### src/rtl/scroll_pkg.sv
// Shared definitions for the scrolling keypad display controller:
// FSM encoding, keypad command codes and the rotating window helper.
package scroll_pkg;

  typedef enum logic [1:0] {
    ST_ENTRY  = 2'd0,
    ST_SCROLL = 2'd1,
    ST_PAUSE  = 2'd2
  } state_t;

  localparam int unsigned DIGITS = 8;

  localparam logic [3:0] KEY_START = 4'hA;
  localparam logic [3:0] KEY_PAUSE = 4'hB;
  localparam logic [3:0] KEY_BKSP  = 4'hC;
  localparam logic [3:0] KEY_CLEAR = 4'hF;

  function automatic logic key_is_digit(input logic [3:0] code);
    return code <= 4'h9;
  endfunction

  // Four consecutive digits starting at ptr, wrapping 7->0, via a doubled-word shift.
  function automatic logic [15:0] window_at(input logic [31:0] num, input logic [2:0] ptr);
    logic [63:0] rot;
    rot = {num, num} << {ptr, 2'b00};
    return rot[63:48];
  endfunction

endpackage

### src/rtl/key_sync_edge.sv
// Two-flop synchronizer for the keypad bus plus strobe rising-edge detection.
// The event is combinational from synchronized state so it acts on the 3rd edge.
module key_sync_edge (
  input  logic       clk_i,
  input  logic       rst_ni,
  input  logic [4:0] key_i,
  output logic       key_evt_o,
  output logic [3:0] key_code_o
);

  logic [4:0] sync1_q;
  logic [4:0] sync2_q;
  logic       prev_q;
  logic [1:0] vld_q;
  logic       armed_q;

  // armed_q needs a genuine low strobe after reset, so a key held through reset is not an event.
  always_ff @(posedge clk_i or negedge rst_ni) begin
    if (!rst_ni) begin
      sync1_q <= '0;
      sync2_q <= '0;
      prev_q  <= 1'b0;
      vld_q   <= '0;
      armed_q <= 1'b0;
    end else begin
      sync1_q <= key_i;
      sync2_q <= sync1_q;
      prev_q  <= sync2_q[4];
      vld_q   <= {vld_q[0], 1'b1};
      armed_q <= armed_q | (vld_q[1] & ~sync2_q[4]);
    end
  end

  assign key_evt_o  = sync2_q[4] & ~prev_q & armed_q;
  assign key_code_o = sync2_q[3:0];

endmodule

### src/rtl/scroll_ctrl.sv
// Keypad number entry (8 BCD digits) with a timed scrolling 4-digit window,
// pause/resume, backspace and clear.
module scroll_ctrl
  import scroll_pkg::*;
#(
  parameter int unsigned SCROLL_DIV = 33_333_333
) (
  input  logic        clk100mhz,
  input  logic        clr,
  input  logic [4:0]  key_in,
  output logic [31:0] number,
  output logic [15:0] window,
  output logic [3:0]  digit_cnt,
  output logic [1:0]  state,
  output logic        full
);

  localparam int unsigned TW = $clog2(SCROLL_DIV);
  localparam logic [TW-1:0] TICK_LAST = TW'(SCROLL_DIV - 1);

  logic       key_evt;
  logic [3:0] key_code;

  key_sync_edge u_key (
    .clk_i      (clk100mhz),
    .rst_ni     (clr),
    .key_i      (key_in),
    .key_evt_o  (key_evt),
    .key_code_o (key_code)
  );

  state_t          state_q, state_d;
  logic [31:0]     number_q, number_d;
  logic [3:0]      cnt_q, cnt_d;
  logic [2:0]      ptr_q, ptr_d;
  logic [TW-1:0]   tick_q, tick_d;
  logic [15:0]     window_q, window_d;
  logic            full_q, full_d;
  logic            clear_evt, pause_evt, start_ok, cnt_full;

  assign cnt_full  = (cnt_q == 4'(DIGITS));
  assign clear_evt = key_evt && (key_code == KEY_CLEAR);
  assign pause_evt = key_evt && (key_code == KEY_PAUSE);
  assign start_ok  = key_evt && (key_code == KEY_START) && cnt_full;

  always_ff @(posedge clk100mhz or negedge clr) begin
    if (!clr) state_q <= ST_ENTRY;
    else      state_q <= state_d;
  end

  always_comb begin
    state_d = state_q;
    if (clear_evt) begin
      state_d = ST_ENTRY;
    end else begin
      case (state_q)
        ST_ENTRY:  if (start_ok)  state_d = ST_SCROLL;
        ST_SCROLL: if (pause_evt) state_d = ST_PAUSE;
        ST_PAUSE:  if (pause_evt) state_d = ST_SCROLL;
        default:                  state_d = ST_ENTRY;
      endcase
    end
  end

  // A pause event takes priority over the terminal count: pointer and counter both hold.
  always_comb begin
    number_d = number_q;
    cnt_d    = cnt_q;
    ptr_d    = ptr_q;
    tick_d   = tick_q;
    if (clear_evt) begin
      number_d = '0;
      cnt_d    = '0;
      ptr_d    = '0;
      tick_d   = '0;
    end else begin
      case (state_q)
        ST_ENTRY: begin
          if (key_evt) begin
            if (key_is_digit(key_code) && !cnt_full) begin
              number_d = {number_q[27:0], key_code};
              cnt_d    = cnt_q + 4'd1;
            end else if ((key_code == KEY_BKSP) && (cnt_q != '0)) begin
              number_d = {4'h0, number_q[31:4]};
              cnt_d    = cnt_q - 4'd1;
            end else if (start_ok) begin
              ptr_d  = '0;
              tick_d = '0;
            end
          end
        end
        ST_SCROLL: begin
          if (!pause_evt) begin
            if (tick_q == TICK_LAST) begin
              tick_d = '0;
              ptr_d  = ptr_q + 3'd1;
            end else begin
              tick_d = tick_q + TW'(1);
            end
          end
        end
        default: ;
      endcase
    end
    full_d   = (cnt_d == 4'(DIGITS));
    window_d = (state_q == ST_ENTRY) ? number_q[15:0] : window_at(number_q, ptr_q);
  end

  always_ff @(posedge clk100mhz or negedge clr) begin
    if (!clr) begin
      number_q <= '0;
      cnt_q    <= '0;
      ptr_q    <= '0;
      tick_q   <= '0;
      window_q <= '0;
      full_q   <= 1'b0;
    end else begin
      number_q <= number_d;
      cnt_q    <= cnt_d;
      ptr_q    <= ptr_d;
      tick_q   <= tick_d;
      window_q <= window_d;
      full_q   <= full_d;
    end
  end

  assign number    = number_q;
  assign window    = window_q;
  assign digit_cnt = cnt_q;
  assign state     = state_q;
  assign full      = full_q;

endmodule

### config.mk
export PLATFORM = ihp-sg13g2
export DESIGN_NAME = scroll_ctrl
export DESIGN_NICKNAME = d
export VERILOG_FILES = /design/src/rtl/scroll_pkg.sv /design/src/rtl/key_sync_edge.sv /design/src/rtl/scroll_ctrl.sv
export SDC_FILE = /design/constraint.sdc
export NUM_CORES = 1
export LEC_CHECK = 0
export ABC_AREA = 1
export BUFFER_PORTS_ARGS = -buffer_cell sg13g2_buf_4
export CAP_MARGIN = 20
export CORE_ASPECT_RATIO = 0.5
export CORE_MARGIN = 20
export CORE_UTILIZATION = 53
export DETAILED_ROUTE_END_ITERATION = 6
export PLACE_DENSITY = 0.8
export SYNTH_ARGS = -nofsm -noshare
export SYNTH_HDL_FRONTEND = slang
export SYNTH_SLANG_ARGS = --single-unit
### constraint.sdc
create_clock -name clk100mhz -period 1.25 [get_ports clk100mhz]
set_input_delay 0.25 -clock clk100mhz [delete_from_list [all_inputs] [get_ports clk100mhz]]
set_output_delay 0.25 -clock clk100mhz [all_outputs]
set_load 0.02 [all_outputs]
==> flow_summary.json, run 1 <==
{
  "syn-num-nets": 686,
  "timing.hold.worst.class": "in -> reg",
  "timing.critical_path.required_ns": 1.43,
  "syn_avg_cell_area_um2": 14.2,
  "r2r_setup_slack_ns": -0.32,
  "internal_cell_power_mw": 9.17,
  "post-dp-hpwl_um": 15600,
  "combinationalPowerShare_pct": 36.9,
  "holdWs_ns": 0.0405,
  "share_clk_of_total_power_pct": 22.3,
  "cts_tree": "done",
  "largest_incremental_delay_on_the_critical_path_ns": 0.25,
  "nets": 926,
  "place_area_um2": 11400,
  "critical_path.slowest_cell": "nand4_1",
  "wl_per_cell_um": 27.3,
  "count_of_inserted_antenna_diode_cells": 0,
  "num_io_pins": 62,
  "worstPathCellList": "nor2_2 > nand2_2 > nor2_2 > nand2_1 > nand3_1 > nand4_1 > nor3_2 > nand4_1 > nand2_1 > nor2_2",
  "crit_family": "simple AND/OR/NAND/NOR gates",
  "core.rowCount": 24,
  "sequentialPowerShare_pct": 40.8,
  "antenna_found_initial": 0,
  "port_buffers": 61,
  "area_growth_pct": 38.9,
  "drt_wl_total_um": 25400,
  "postRouteAntennaNets": 0,
  "postSynthCellCount": 679,
  "power_switching_share_pct": 31.0,
  "yosysSeqAreaShare_pct": 49.4,
  "clock_tree.buffer_depth": 2,
  "global_route_wire_length_before_repair_um": 34500,
  "power_mw": 13.3,
  "ys_types": 28,
  "power.density_cell_area_nw_per_um2": 995,
  "num_vias": 6181,
  "totalNegativeSetupSlack_ns": -7.90,
  "final_area_um2": 13400,
  "fin_skew_ns": 0.00828,
  "core_region_area_um2": 17200,
  "cp_common_cell": "nor2_2",
  "end_kind": "flip-flop",
  "setup.worst_path.class": "reg -> reg",
  "grt_usage_pct": 9.30,
  "rsz0062_at_grt": "yes",
  "fanout_violations": 1,
  "synth_area_um2": 9630,
  "tap_cells": 0,
  "worst_supply_voltage_drop_on_vdd_uv": 23900,
  "synthTopCellsByArea": "dfrbpq_1, o21ai_1, nand2_1",
  "grt_overflow": 0,
  "startpoint_type": "flip-flop",
  "drc": 0,
  "clock-sinks": 97,
  "timing.max_cap.violations": 0,
  "netlist.area_leader.share_pct": 49.4,
  "drt_first_pass_iters": 5,
  "layout-drive-gt1-share_pct": 25.6,
  "p_sw_mw": 4.13,
  "worstPathBufferInverterCount": 0,
  "globalplace.congestion": 0.525,
  "clock_tree.htree_level_count": 4,
  "arrival_ns": 1.75,
  "critPathMaxFanout": 4,
  "clock.fmax_mhz": 637,
  "failing_checks": "fanout limit, setup timing",
  "route.metal3.wl_um": 9400,
  "pin_count_of_the_biggest_net_entering_global_routing": 17,
  "final_min_period_over_clock_period_pct": 126,
  "relative_slew_slack_pct": 90.6,
  "hold_viol_final": 0,
  "first_global_vias": 5321,
  "filler_cell_count": 660,
  "detailroute.wirelength.metal4_um": 3090,
  "setup_violations": 64,
  "finalWorstSetupSlack_ns": -0.319,
  "wirelength_metal2_um": 12800,
  "run_status": "complete, but fails checks",
  "synth_top_cell_by_area": "dfrbpq_1",
  "numCtsBuffers": 17,
  "yosys_register_bits": 97,
  "worst-slew-pin-transition_ns": 0.237,
  "clk_latency_ns": 0.30,
  "post-route-min-period_ns": 1.57,
  "cts.root.buffer_cell": "buf_8",
  "start_util_pct": 55.8,
  "yosys_warning_count": 1,
  "cts_hold_buffers": 0,
  "total_leakage_power_nw": 367,
  "dieWidth_um": 231,
  "timing_max_transition_violations_final": 0,
  "drtIter0Drc": 545,
  "clock_transition_at_the_registers_of_the_reported_paths_ns": 0.03,
  "floorplan.die_area_um2": 31200,
  "die-height_um": 135,
  "drt-vias-per-instance": 6.63
}
-- per-stage QoR --
step | util, % | setup slack [ns] | std cells
6_report | 77.5 | -0.319 | 932
5_1_grt | 77.5 | -0.353 | 932
4_1_cts | 73.9 | -0.0933 | 902
3_5_place_dp | 66.3 | -0.0973 | 845
3_3_place_gp | 66.2 | -0.0353 | 844
2_1_floorplan | - | -0.0363 | 679
-- per-layer routing --
metal	vias to the layer above	part of all wire [%]	track usage (%)
Metal5	-	0.30	0
Metal2	2808	51	25.9
Metal1	2853	-	-
Metal3	505	37	12.9
Metal4	15	12	0.352
-- cell usage after synthesis (all sizes together) --
master,count
a21oi,43
nor4,3
nor3,28
inv,76
nand3,51
xnor2,3
dfrbpq,97
buf,43
a22oi,16
tiehi,1
nand3b,1
a21o,5
nor2,45
nand4,12
o21ai,125
and2,1
nor2b,7
nand2b,2
nand2,120
-- final timing paths --
check	from	cells after the start	endpoint
setup / recovery	digit_cnt[1]	10	tick_q[18]
hold / removal	key_in[4]	1	u_key.sync1_q[4]
setup reg to reg	digit_cnt[1]	10	tick_q[18]
hold reg to reg	u_key.sync1_q[2]	0	u_key.sync2_q[2]
max in group asynchronous	clr	4	number[18]
min in group asynchronous	clr	2	tick_q[14]
-- layout by cell type (no fill, tap or decap), drive strengths merged --
| master | synthesis | final |
|---|---|---|
| a21o | 5 | 5 |
| a21oi | 43 | 43 |
| a22oi | 16 | 16 |
| and2 | 1 | 1 |
| buf | 43 | 281 |
| dfrbpq | 97 | 97 |
| inv | 76 | 91 |
| nand2 | 120 | 120 |
| nand2b | 2 | 2 |
| nand3 | 51 | 51 |
| nand3b | 1 | 1 |
| nand4 | 12 | 12 |
| nor2 | 45 | 45 |
| nor2b | 7 | 7 |
| nor3 | 28 | 28 |
| nor4 | 3 | 3 |
| o21ai | 125 | 125 |
| tiehi | 1 | 1 |
| xnor2 | 3 | 3 |
-- sequential cells by signal (all words and copies together), names as in the netlist --
name and cells:
u_key.armed_q 1, ptr_q 3, window 16, u_key.vld_q 2, full 1, u_key.sync1_q 5, state 2, u_key.sync2_q 5
u_key.prev_q 1, number 32, digit_cnt 4, tick_q 25
-- logic make-up (layout without fill, tap and decap cells) --
family	Yosys count	in the layout	share of synthesized area [%]
AOI/OAI and AO/OA	189	189	18.3
xor gates and xnor gates	3	3	0.452
and+or+nand+nor	270	270	23.5
other	1	1	0.0754
buffers and inverters	119	372	8.25
DFF	97	97	49.4
-- area by class of cell --
type                            instances  area (um2)  share of cell area [%]
Clock buffer                           17         749                    5.60
Tie cell                                1        7.26                  0.0543
Inverter                               76         446                    3.34
Timing Repair Buffer                  264        2920                    21.8
Sequential cell                        97        4760                    35.6
Clock inverter                         15        81.6                   0.611
Multi-Input combinational cell        462        4400                    32.9
-- power by group through the flow --
| stage | registers (mW) | clock network [mW] | logic, mW |
|---|---|---|---|
| 5_1_grt | 5.47 | 3.08 | 5.27 |
| 3_5_place_dp | 5.44 | 0 | 3.97 |
| 4_1_cts | 5.40 | 2.94 | 4.34 |
| 6_report | 5.43 | 2.97 | 4.91 |
| 2_1_floorplan | 5.68 | 0 | 2.02 |
| 3_3_place_gp | 5.42 | 0 | 3.87 |
-- what timing repair did --
item,in CTS,in global routing
resized for setup,54,73
setup buffers,27,40
pin swaps,16,41
endpoints found under the setup margin,55,71
cloned,0,0
Note: power is estimated with default switching activity, not from simulation.
==> run 2, diff against run 1 <==
Settings changed: SYNTH_HIERARCHICAL from default to 1.
==> run 2 against run 1 <==
Compared with the run above: the flow still finishes with violations (fanout limit, setup timing); flip-flop and latch count did not move; register-to-register slack is essentially flat; synthesized cell count grew 3.2%; total power is 12% higher; largest power group unchanged.
==> flow_summary.json, run 2 <==
{
  "port_buffers": 61,
  "globalRoute.busiestLayer": "Metal2",
  "cts_hold_buffers": 0,
  "nets": 943,
  "postSynthCellCount": 701,
  "global_route_wire_length_before_repair_um": 36900,
  "die-height_um": 136,
  "core.rowCount": 24,
  "largest_reg_flops": 32,
  "drt_first_pass_iters": 4,
  "num_vias": 6309,
  "clock_tree.htree_level_count": 4,
  "drt-vias-per-instance": 6.65,
  "first_global_vias": 5647,
  "setup_violations": 66,
  "worst_r2r_path_depth": 13,
  "syn-num-nets": 708,
  "post-synth-top-count-cell": "nand2_1",
  "timing_max_transition_violations_final": 0,
  "layout.core_utilization_pct": 78.9,
  "place.detailed.instances": 882,
  "timing.max_cap.violations": 0,
  "drt_wl_total_um": 27500,
  "netlist.area_leader.share_pct": 48.7,
  "layout-drive-gt1-share_pct": 29.2,
  "setup.worst_path.class": "reg -> reg",
  "postRouteAntennaNets": 0,
  "cts_tree": "done",
  "drc": 0,
  "detailroute.wirelength.metal4_um": 3160,
  "critPathMaxFanout": 6,
  "fin_skew_ns": 0.00485,
  "grt_usage_pct": 10.1,
  "worst_hold_path.num_cells": 1,
  "p_sw_mw": 5.03,
  "timing.hold.worst.class": "in -> reg",
  "worst_supply_voltage_drop_on_vdd_uv": 15900,
  "mostFrequentLayoutCells": "o21ai_1, buf_1, nand2_1",
  "worstPathCellList": "nand2_2 > nor2_2 > nand2_2 > nand3b_1 > o21ai_1 > nand2_2 > buf_8 > nor2b_2 > nand2_2 > inv_2 > and3_1 > nor2_1 > nor2_1",
  "synth_common_cells": "nand2_1, o21ai_1, dfrbpq_1, inv_1, a21oi_1",
  "worstPathBufferInverterCount": 2,
  "totalNegativeSetupSlack_ns": -13.34,
  "final_area_um2": 13700,
  "relative_slew_slack_pct": 91.0,
  "clk_latency_ns": 0.30,
  "tap_cells": 0,
  "wl_per_cell_um": 28.9,
  "final_min_period_over_clock_period_pct": 126,
  "core_region_area_um2": 17400,
  "final_non_filler_cell_total": 949,
  "synth_top_cell_by_area": "dfrbpq_1",
  "clock_tree.buffer_depth": 2,
  "holdPathEnd": "u_key/sync1_q[1]",
  "post-route-min-period_ns": 1.58,
  "crit_family": "simple AND/OR/NAND/NOR gates",
  "run_status": "complete, but fails checks",
  "clock.fmax_mhz": 633,
  "arrival_ns": 1.76,
  "route.metal3.wl_um": 11500,
  "numCtsBuffers": 17,
  "combinationalPowerShare_pct": 39.5,
  "antenna_found_initial": 0,
  "rsz0062_at_grt": "yes",
  "worst-slew-pin-transition_ns": 0.226,
  "floorplan.die_area_um2": 31500,
  "start_util_pct": 56.1,
  "syn_avg_cell_area_um2": 13.9,
  "failing_checks": "fanout limit, setup timing",
  "num_io_pins": 62,
  "r2r_setup_slack_ns": -0.33,
  "cp_common_cell": "nand2_2",
  "share_clk_of_total_power_pct": 20.0,
  "end_kind": "flip-flop",
  "startpoint_type": "flip-flop",
  "leading_cell_type_in_the_layout_fill_and_taps_excluded": "o21ai_1",
  "finalWorstSetupSlack_ns": -0.330,
  "yosys_register_bits": 97,
  "synthTopCellsByArea": "dfrbpq_1, o21ai_1, nand2_1",
  "cts.root.buffer_cell": "buf_8",
  "globalplace.congestion": 0.488,
  "count_of_inserted_antenna_diode_cells": 0,
  "hold_viol_final": 0,
  "critical_path.slowest_cell": "dfrbpq_2",
  "area_growth_pct": 40.5,
  "ys_types": 29,
  "sequentialPowerShare_pct": 40.5,
  "hp-start": "key_in[1]",
  "grt_overflow": 0,
  "metal2_usage_pct": 25.3,
  "groute.layer.metal4.usage_pct": 0.466,
  "internal_cell_power_mw": 9.83,
  "power.density_cell_area_nw_per_um2": 1080,
  "wirelength_metal2_um": 12800,
  "total_leakage_power_nw": 370,
  "timing.critical_path.required_ns": 1.43,
  "power_switching_share_pct": 33.8,
  "synth_area_um2": 9750,
  "fanout_violations": 1,
  "yosys_warning_count": 4,
  "synth-main-ff-cell": "dfrbpq_1",
  "r2r_start": "u_key/sync2_q[4]",
  "clock-sinks": 97,
  "metal3_track_demand_over_resource_in_global_routing_pct": 16.0,
  "pin_count_of_the_biggest_net_entering_global_routing": 17,
  "place_area_um2": 11700,
  "clock_transition_at_the_registers_of_the_reported_paths_ns": 0.03,
  "dieWidth_um": 232,
  "post-dp-hpwl_um": 16500,
  "largest_incremental_delay_on_the_critical_path_ns": 0.19,
  "yosysSeqAreaShare_pct": 48.7,
  "drtIter0Drc": 761,
  "crit-reg2reg-capture": "tick_q[8]"
}
==> run 2: cell types whose count changed in the layout (fill, tap and decap cells not counted), sizes merged, moves of 2 or more <==
| cell | change |
|---|---|
| nand2b | +3 |
| a21o | -2 |
| nand2 | +33 |
| nand3 | -19 |
| and3 | +2 |
| nand4 | -7 |
| a21oi | +20 |
| nand3b | +2 |
| nor3 | -3 |
| nor2 | -8 |
| buf | -4 |
==> run 2: cell type report <==
type | count | area (um2)
Inverter | 75 | 452
Sequential cell | 97 | 4760
Tie cell | 1 | 7.26
Clock inverter | 15 | 81.6
Multi-Input combinational cell | 484 | 4610
Fill cell | 610 | 3670
Timing Repair Buffer | 260 | 3040
Clock buffer | 17 | 749
==> run 2: per-stage QoR <==
stage	setup WS (ns)	total power, mW	hold slack [ns]
floorplan	-0.0742	8.53	0.184
global placement	-0.0994	10.7	0.184
detailed placement	-0.177	10.8	0.184
CTS	-0.165	14.2	0.0159
global route	-0.412	15.4	0.0128
finish	-0.330	14.9	0.0370
==> run 2: worst max-delay path by stage <==
stage,start,to,slack [ns],cells after the start
finish,u_key/sync2_q[4],tick_q[8],-0.33,13
detailed placement,u_key/armed_q,tick_q[5],-0.18,14
floorplan,tick_q[1],tick_q[22],-0.07,9
global route,u_key/sync2_q[4],tick_q[8],-0.41,13
global placement,u_key/armed_q,tick_q[22],-0.1,11
CTS,u_key/armed_q,tick_q[22],-0.17,12
==> run 2: cell families (layout without fill, tap and decap cells) <==
family,Yosys count,after routing,share of synthesized area (%)
flops,97,97,48.7
xor+xnor,3,3,0.447
simple gates,274,274,23.2
other cells,1,1,0.0744
buf+inv,119,367,7.74
compound gates,207,207,19.8
==> run 2: power groups by stage <==
| stage | sequential (mW) | combinational (mW) | clock, mW |
|---|---|---|---|
| 5_1_grt | 6.06 | 6.25 | 3.10 |
| 2_1_floorplan | 6.24 | 2.29 | 0 |
| 3_3_place_gp | 5.95 | 4.71 | 0 |
| 4_1_cts | 5.94 | 5.24 | 2.97 |
| 6_report | 6.02 | 5.87 | 2.98 |
| 3_5_place_dp | 5.96 | 4.85 | 0 |
==> run 2: layer usage <==
metal,part of all wire [%],vias to the layer above
Metal5,0.18,-
Metal4,11,8
Metal3,42,498
Metal2,47,2915
Metal1,-,2888
==> run 2: timing repair <==
action,CTS,global route
gates cloned,0,0
resized for setup,87,81
setup buffers,45,14
pin swaps,41,30
endpoints found under the setup margin,66,79
==> run 3, diff against run 2 <==
Settings changed: CORE_UTILIZATION 53 to 40, PLACE_DENSITY 0.8 to 0.61.
==> run 3 against run 2 <==
Compared with the run above: the run still ends with fanout limit, setup timing unresolved; cell count shrank 1.3%; register-to-register slack gained 0.14 ns; clock skew grew 0.0027 ns; global-route usage shrank 2.6 points; via count shrank 14%; worst setup slack gained 0.14 ns; wire length shrank 21%; fmax grew 9.5%; sequential share of layout area grew 0.97 points; die area grew 24%; worst hold slack gained 0.0034 ns; critical path type unchanged.
==> flow_summary.json, run 3 (synthesis results as in run 2) <==
{
  "die-height_um": 150,
  "tap_cells": 0,
  "floorplan.die_area_um2": 39200,
  "largest_reg_flops": 32,
  "clock_tree.htree_level_count": 4,
  "drc": 0,
  "setup_violations": 63,
  "power.density_cell_area_nw_per_um2": 1060,
  "cts_tree": "done",
  "layout.area.seq_um2": 4760,
  "core.rowCount": 28,
  "final_area_um2": 13300,
  "arrival_ns": 1.61,
  "numCtsBuffers": 17,
  "core_region_area_um2": 23300,
  "postRouteAntennaNets": 0,
  "routed.top_layer": "Metal5",
  "drt-vias-per-instance": 5.78,
  "timing_max_transition_violations_final": 0,
  "grt_overflow": 0,
  "end_kind": "flip-flop",
  "rsz0062_at_grt": "yes",
  "multiInputGateArea_um2": 4420,
  "worstPathCellList": "nand2_2 > nor2_2 > nand2_2 > nor3_2 > buf_2 > inv_4 > a21oi_2 > nand2_2 > buf_2 > buf_1 > nor2_2 > inv_2 > nor2_2 > nand2_2 > o21ai_1",
  "largest_incremental_delay_on_the_critical_path_ns": 0.19,
  "grt_usage_pct": 7.50,
  "fin_skew_ns": 0.00756,
  "startpoint_type": "flip-flop",
  "finalWorstSetupSlack_ns": -0.192,
  "place.detailed.instances": 885,
  "clock_transition_at_the_registers_of_the_reported_paths_ns": 0.03,
  "worst_supply_voltage_drop_on_vdd_uv": 31400,
  "layout.core_utilization_pct": 57.2,
  "dieWidth_um": 261,
  "setup.worst_path.class": "reg -> reg",
  "layout-drive-gt1-share_pct": 22.6,
  "clock.fmax_mhz": 693,
  "cp_common_cell": "nand2_2",
  "critical_path.slowest_cell": "dfrbpq_2",
  "worst-slew-pin-transition_ns": 0.246,
  "start_util_pct": 41.8,
  "relative_slew_slack_pct": 90.2,
  "mostFrequentLayoutCells": "nand2_1, buf_1, o21ai_1",
  "crit_family": "simple AND/OR/NAND/NOR gates",
  "post-route-min-period_ns": 1.44,
  "final_min_period_over_clock_period_pct": 115,
  "fanout_violations": 1,
  "detailroute.wirelength.metal4_um": 575,
  "run_status": "complete, but fails checks",
  "place_area_um2": 11800,
  "totalNegativeSetupSlack_ns": -6.21,
  "holdWs_ns": 0.0404,
  "drtIter0Drc": 270,
  "power_mw": 14.2,
  "timing.critical_path.required_ns": 1.42,
  "final_non_filler_cell_total": 937,
  "globalplace.congestion": 0.470,
  "num_vias": 5414,
  "timing.max_cap.violations": 0,
  "worstPathBufferInverterCount": 5,
  "drt_first_pass_iters": 5,
  "wl_per_cell_um": 23.3,
  "cts.root.buffer_cell": "buf_8",
  "clock_tree.buffer_depth": 2,
  "hold_viol_final": 0,
  "num_io_pins": 62,
  "nets": 931,
  "post-dp-hpwl_um": 17100,
  "filler_cell_count": 1265,
  "route.metal3.wl_um": 10100,
  "failing_checks": "fanout limit, setup timing",
  "leading_cell_type_in_the_layout_fill_and_taps_excluded": "nand2_1",
  "pin_count_of_the_biggest_net_entering_global_routing": 17,
  "total_leakage_power_nw": 726,
  "count_of_inserted_antenna_diode_cells": 0,
  "dpl_worst_slack_ns": -0.185,
  "global_route_wire_length_before_repair_um": 34600,
  "area_growth_pct": 36.7,
  "antenna_found_initial": 0,
  "clk_latency_ns": 0.30,
  "first_global_vias": 5548,
  "clock-sinks": 97,
  "timing.hold.worst.class": "in -> reg",
  "port_buffers": 61,
  "critPathMaxFanout": 3,
  "drt_wl_total_um": 21800,
  "wirelength_metal2_um": 11100
}
[run 3: cell types whose count changed in the layout (fill, tap and decap cells not counted), moves of 3 or more]
cell,delta
nor2_1,+7
nand2_1,+29
buf_1,+8
nand2_2,-29
nor3_1,+6
nor2_2,-7
nor3_2,-6
buf_2,-21
buf_4,+3
[run 3: per-layer routing]
layer / track usage (%) / vias up
Metal5: 0 / -
Metal4: 0 / 4
Metal3: 12.7 / 108
Metal2: 17.9 / 2435
Metal1: - / 2867
[run 3: cell type report]
class / instances / area share, %
timing repair buffer: 248 / 21.5
inverter: 75 / 3.33
sequential: 97 / 35.7
clock buffer: 17 / 5.62
tie: 1 / 0.0544
clock inverter: 15 / 0.612
multi-input combinational: 484 / 33.2
[run 3: worst paths after layout]
path / from / slack (ns) / cells past startpoint / end
worst min-delay path: key_in[0] / 0.04 / 1 / u_key/sync1_q[0]
worst min register to register: u_key/sync1_q[0] / 0.19 / 0 / u_key/sync2_q[0]
min in group asynchronous: clr / 0.18 / 1 / tick_q[23]
worst max register to register: u_key/sync2_q[4] / -0.19 / 15 / tick_q[15]
max in group asynchronous: clr / 0.67 / 3 / number[20]
worst max-delay path: u_key/sync2_q[4] / -0.19 / 15 / tick_q[15]
[run 3: repair_timing]
action | in CTS | in global routing
hold buffers | 0 | 0
setup buffers | 27 | 4
pin swaps | 34 | 12
resized for setup | 63 | 32
setup endpoints to repair | 65 | 74
[run 3: power by group]
part           internal [mW]  switching [mW]
clock                   1.95           0.992
combinational           2.30            2.97
sequential              5.40           0.565
total                   9.66            4.53
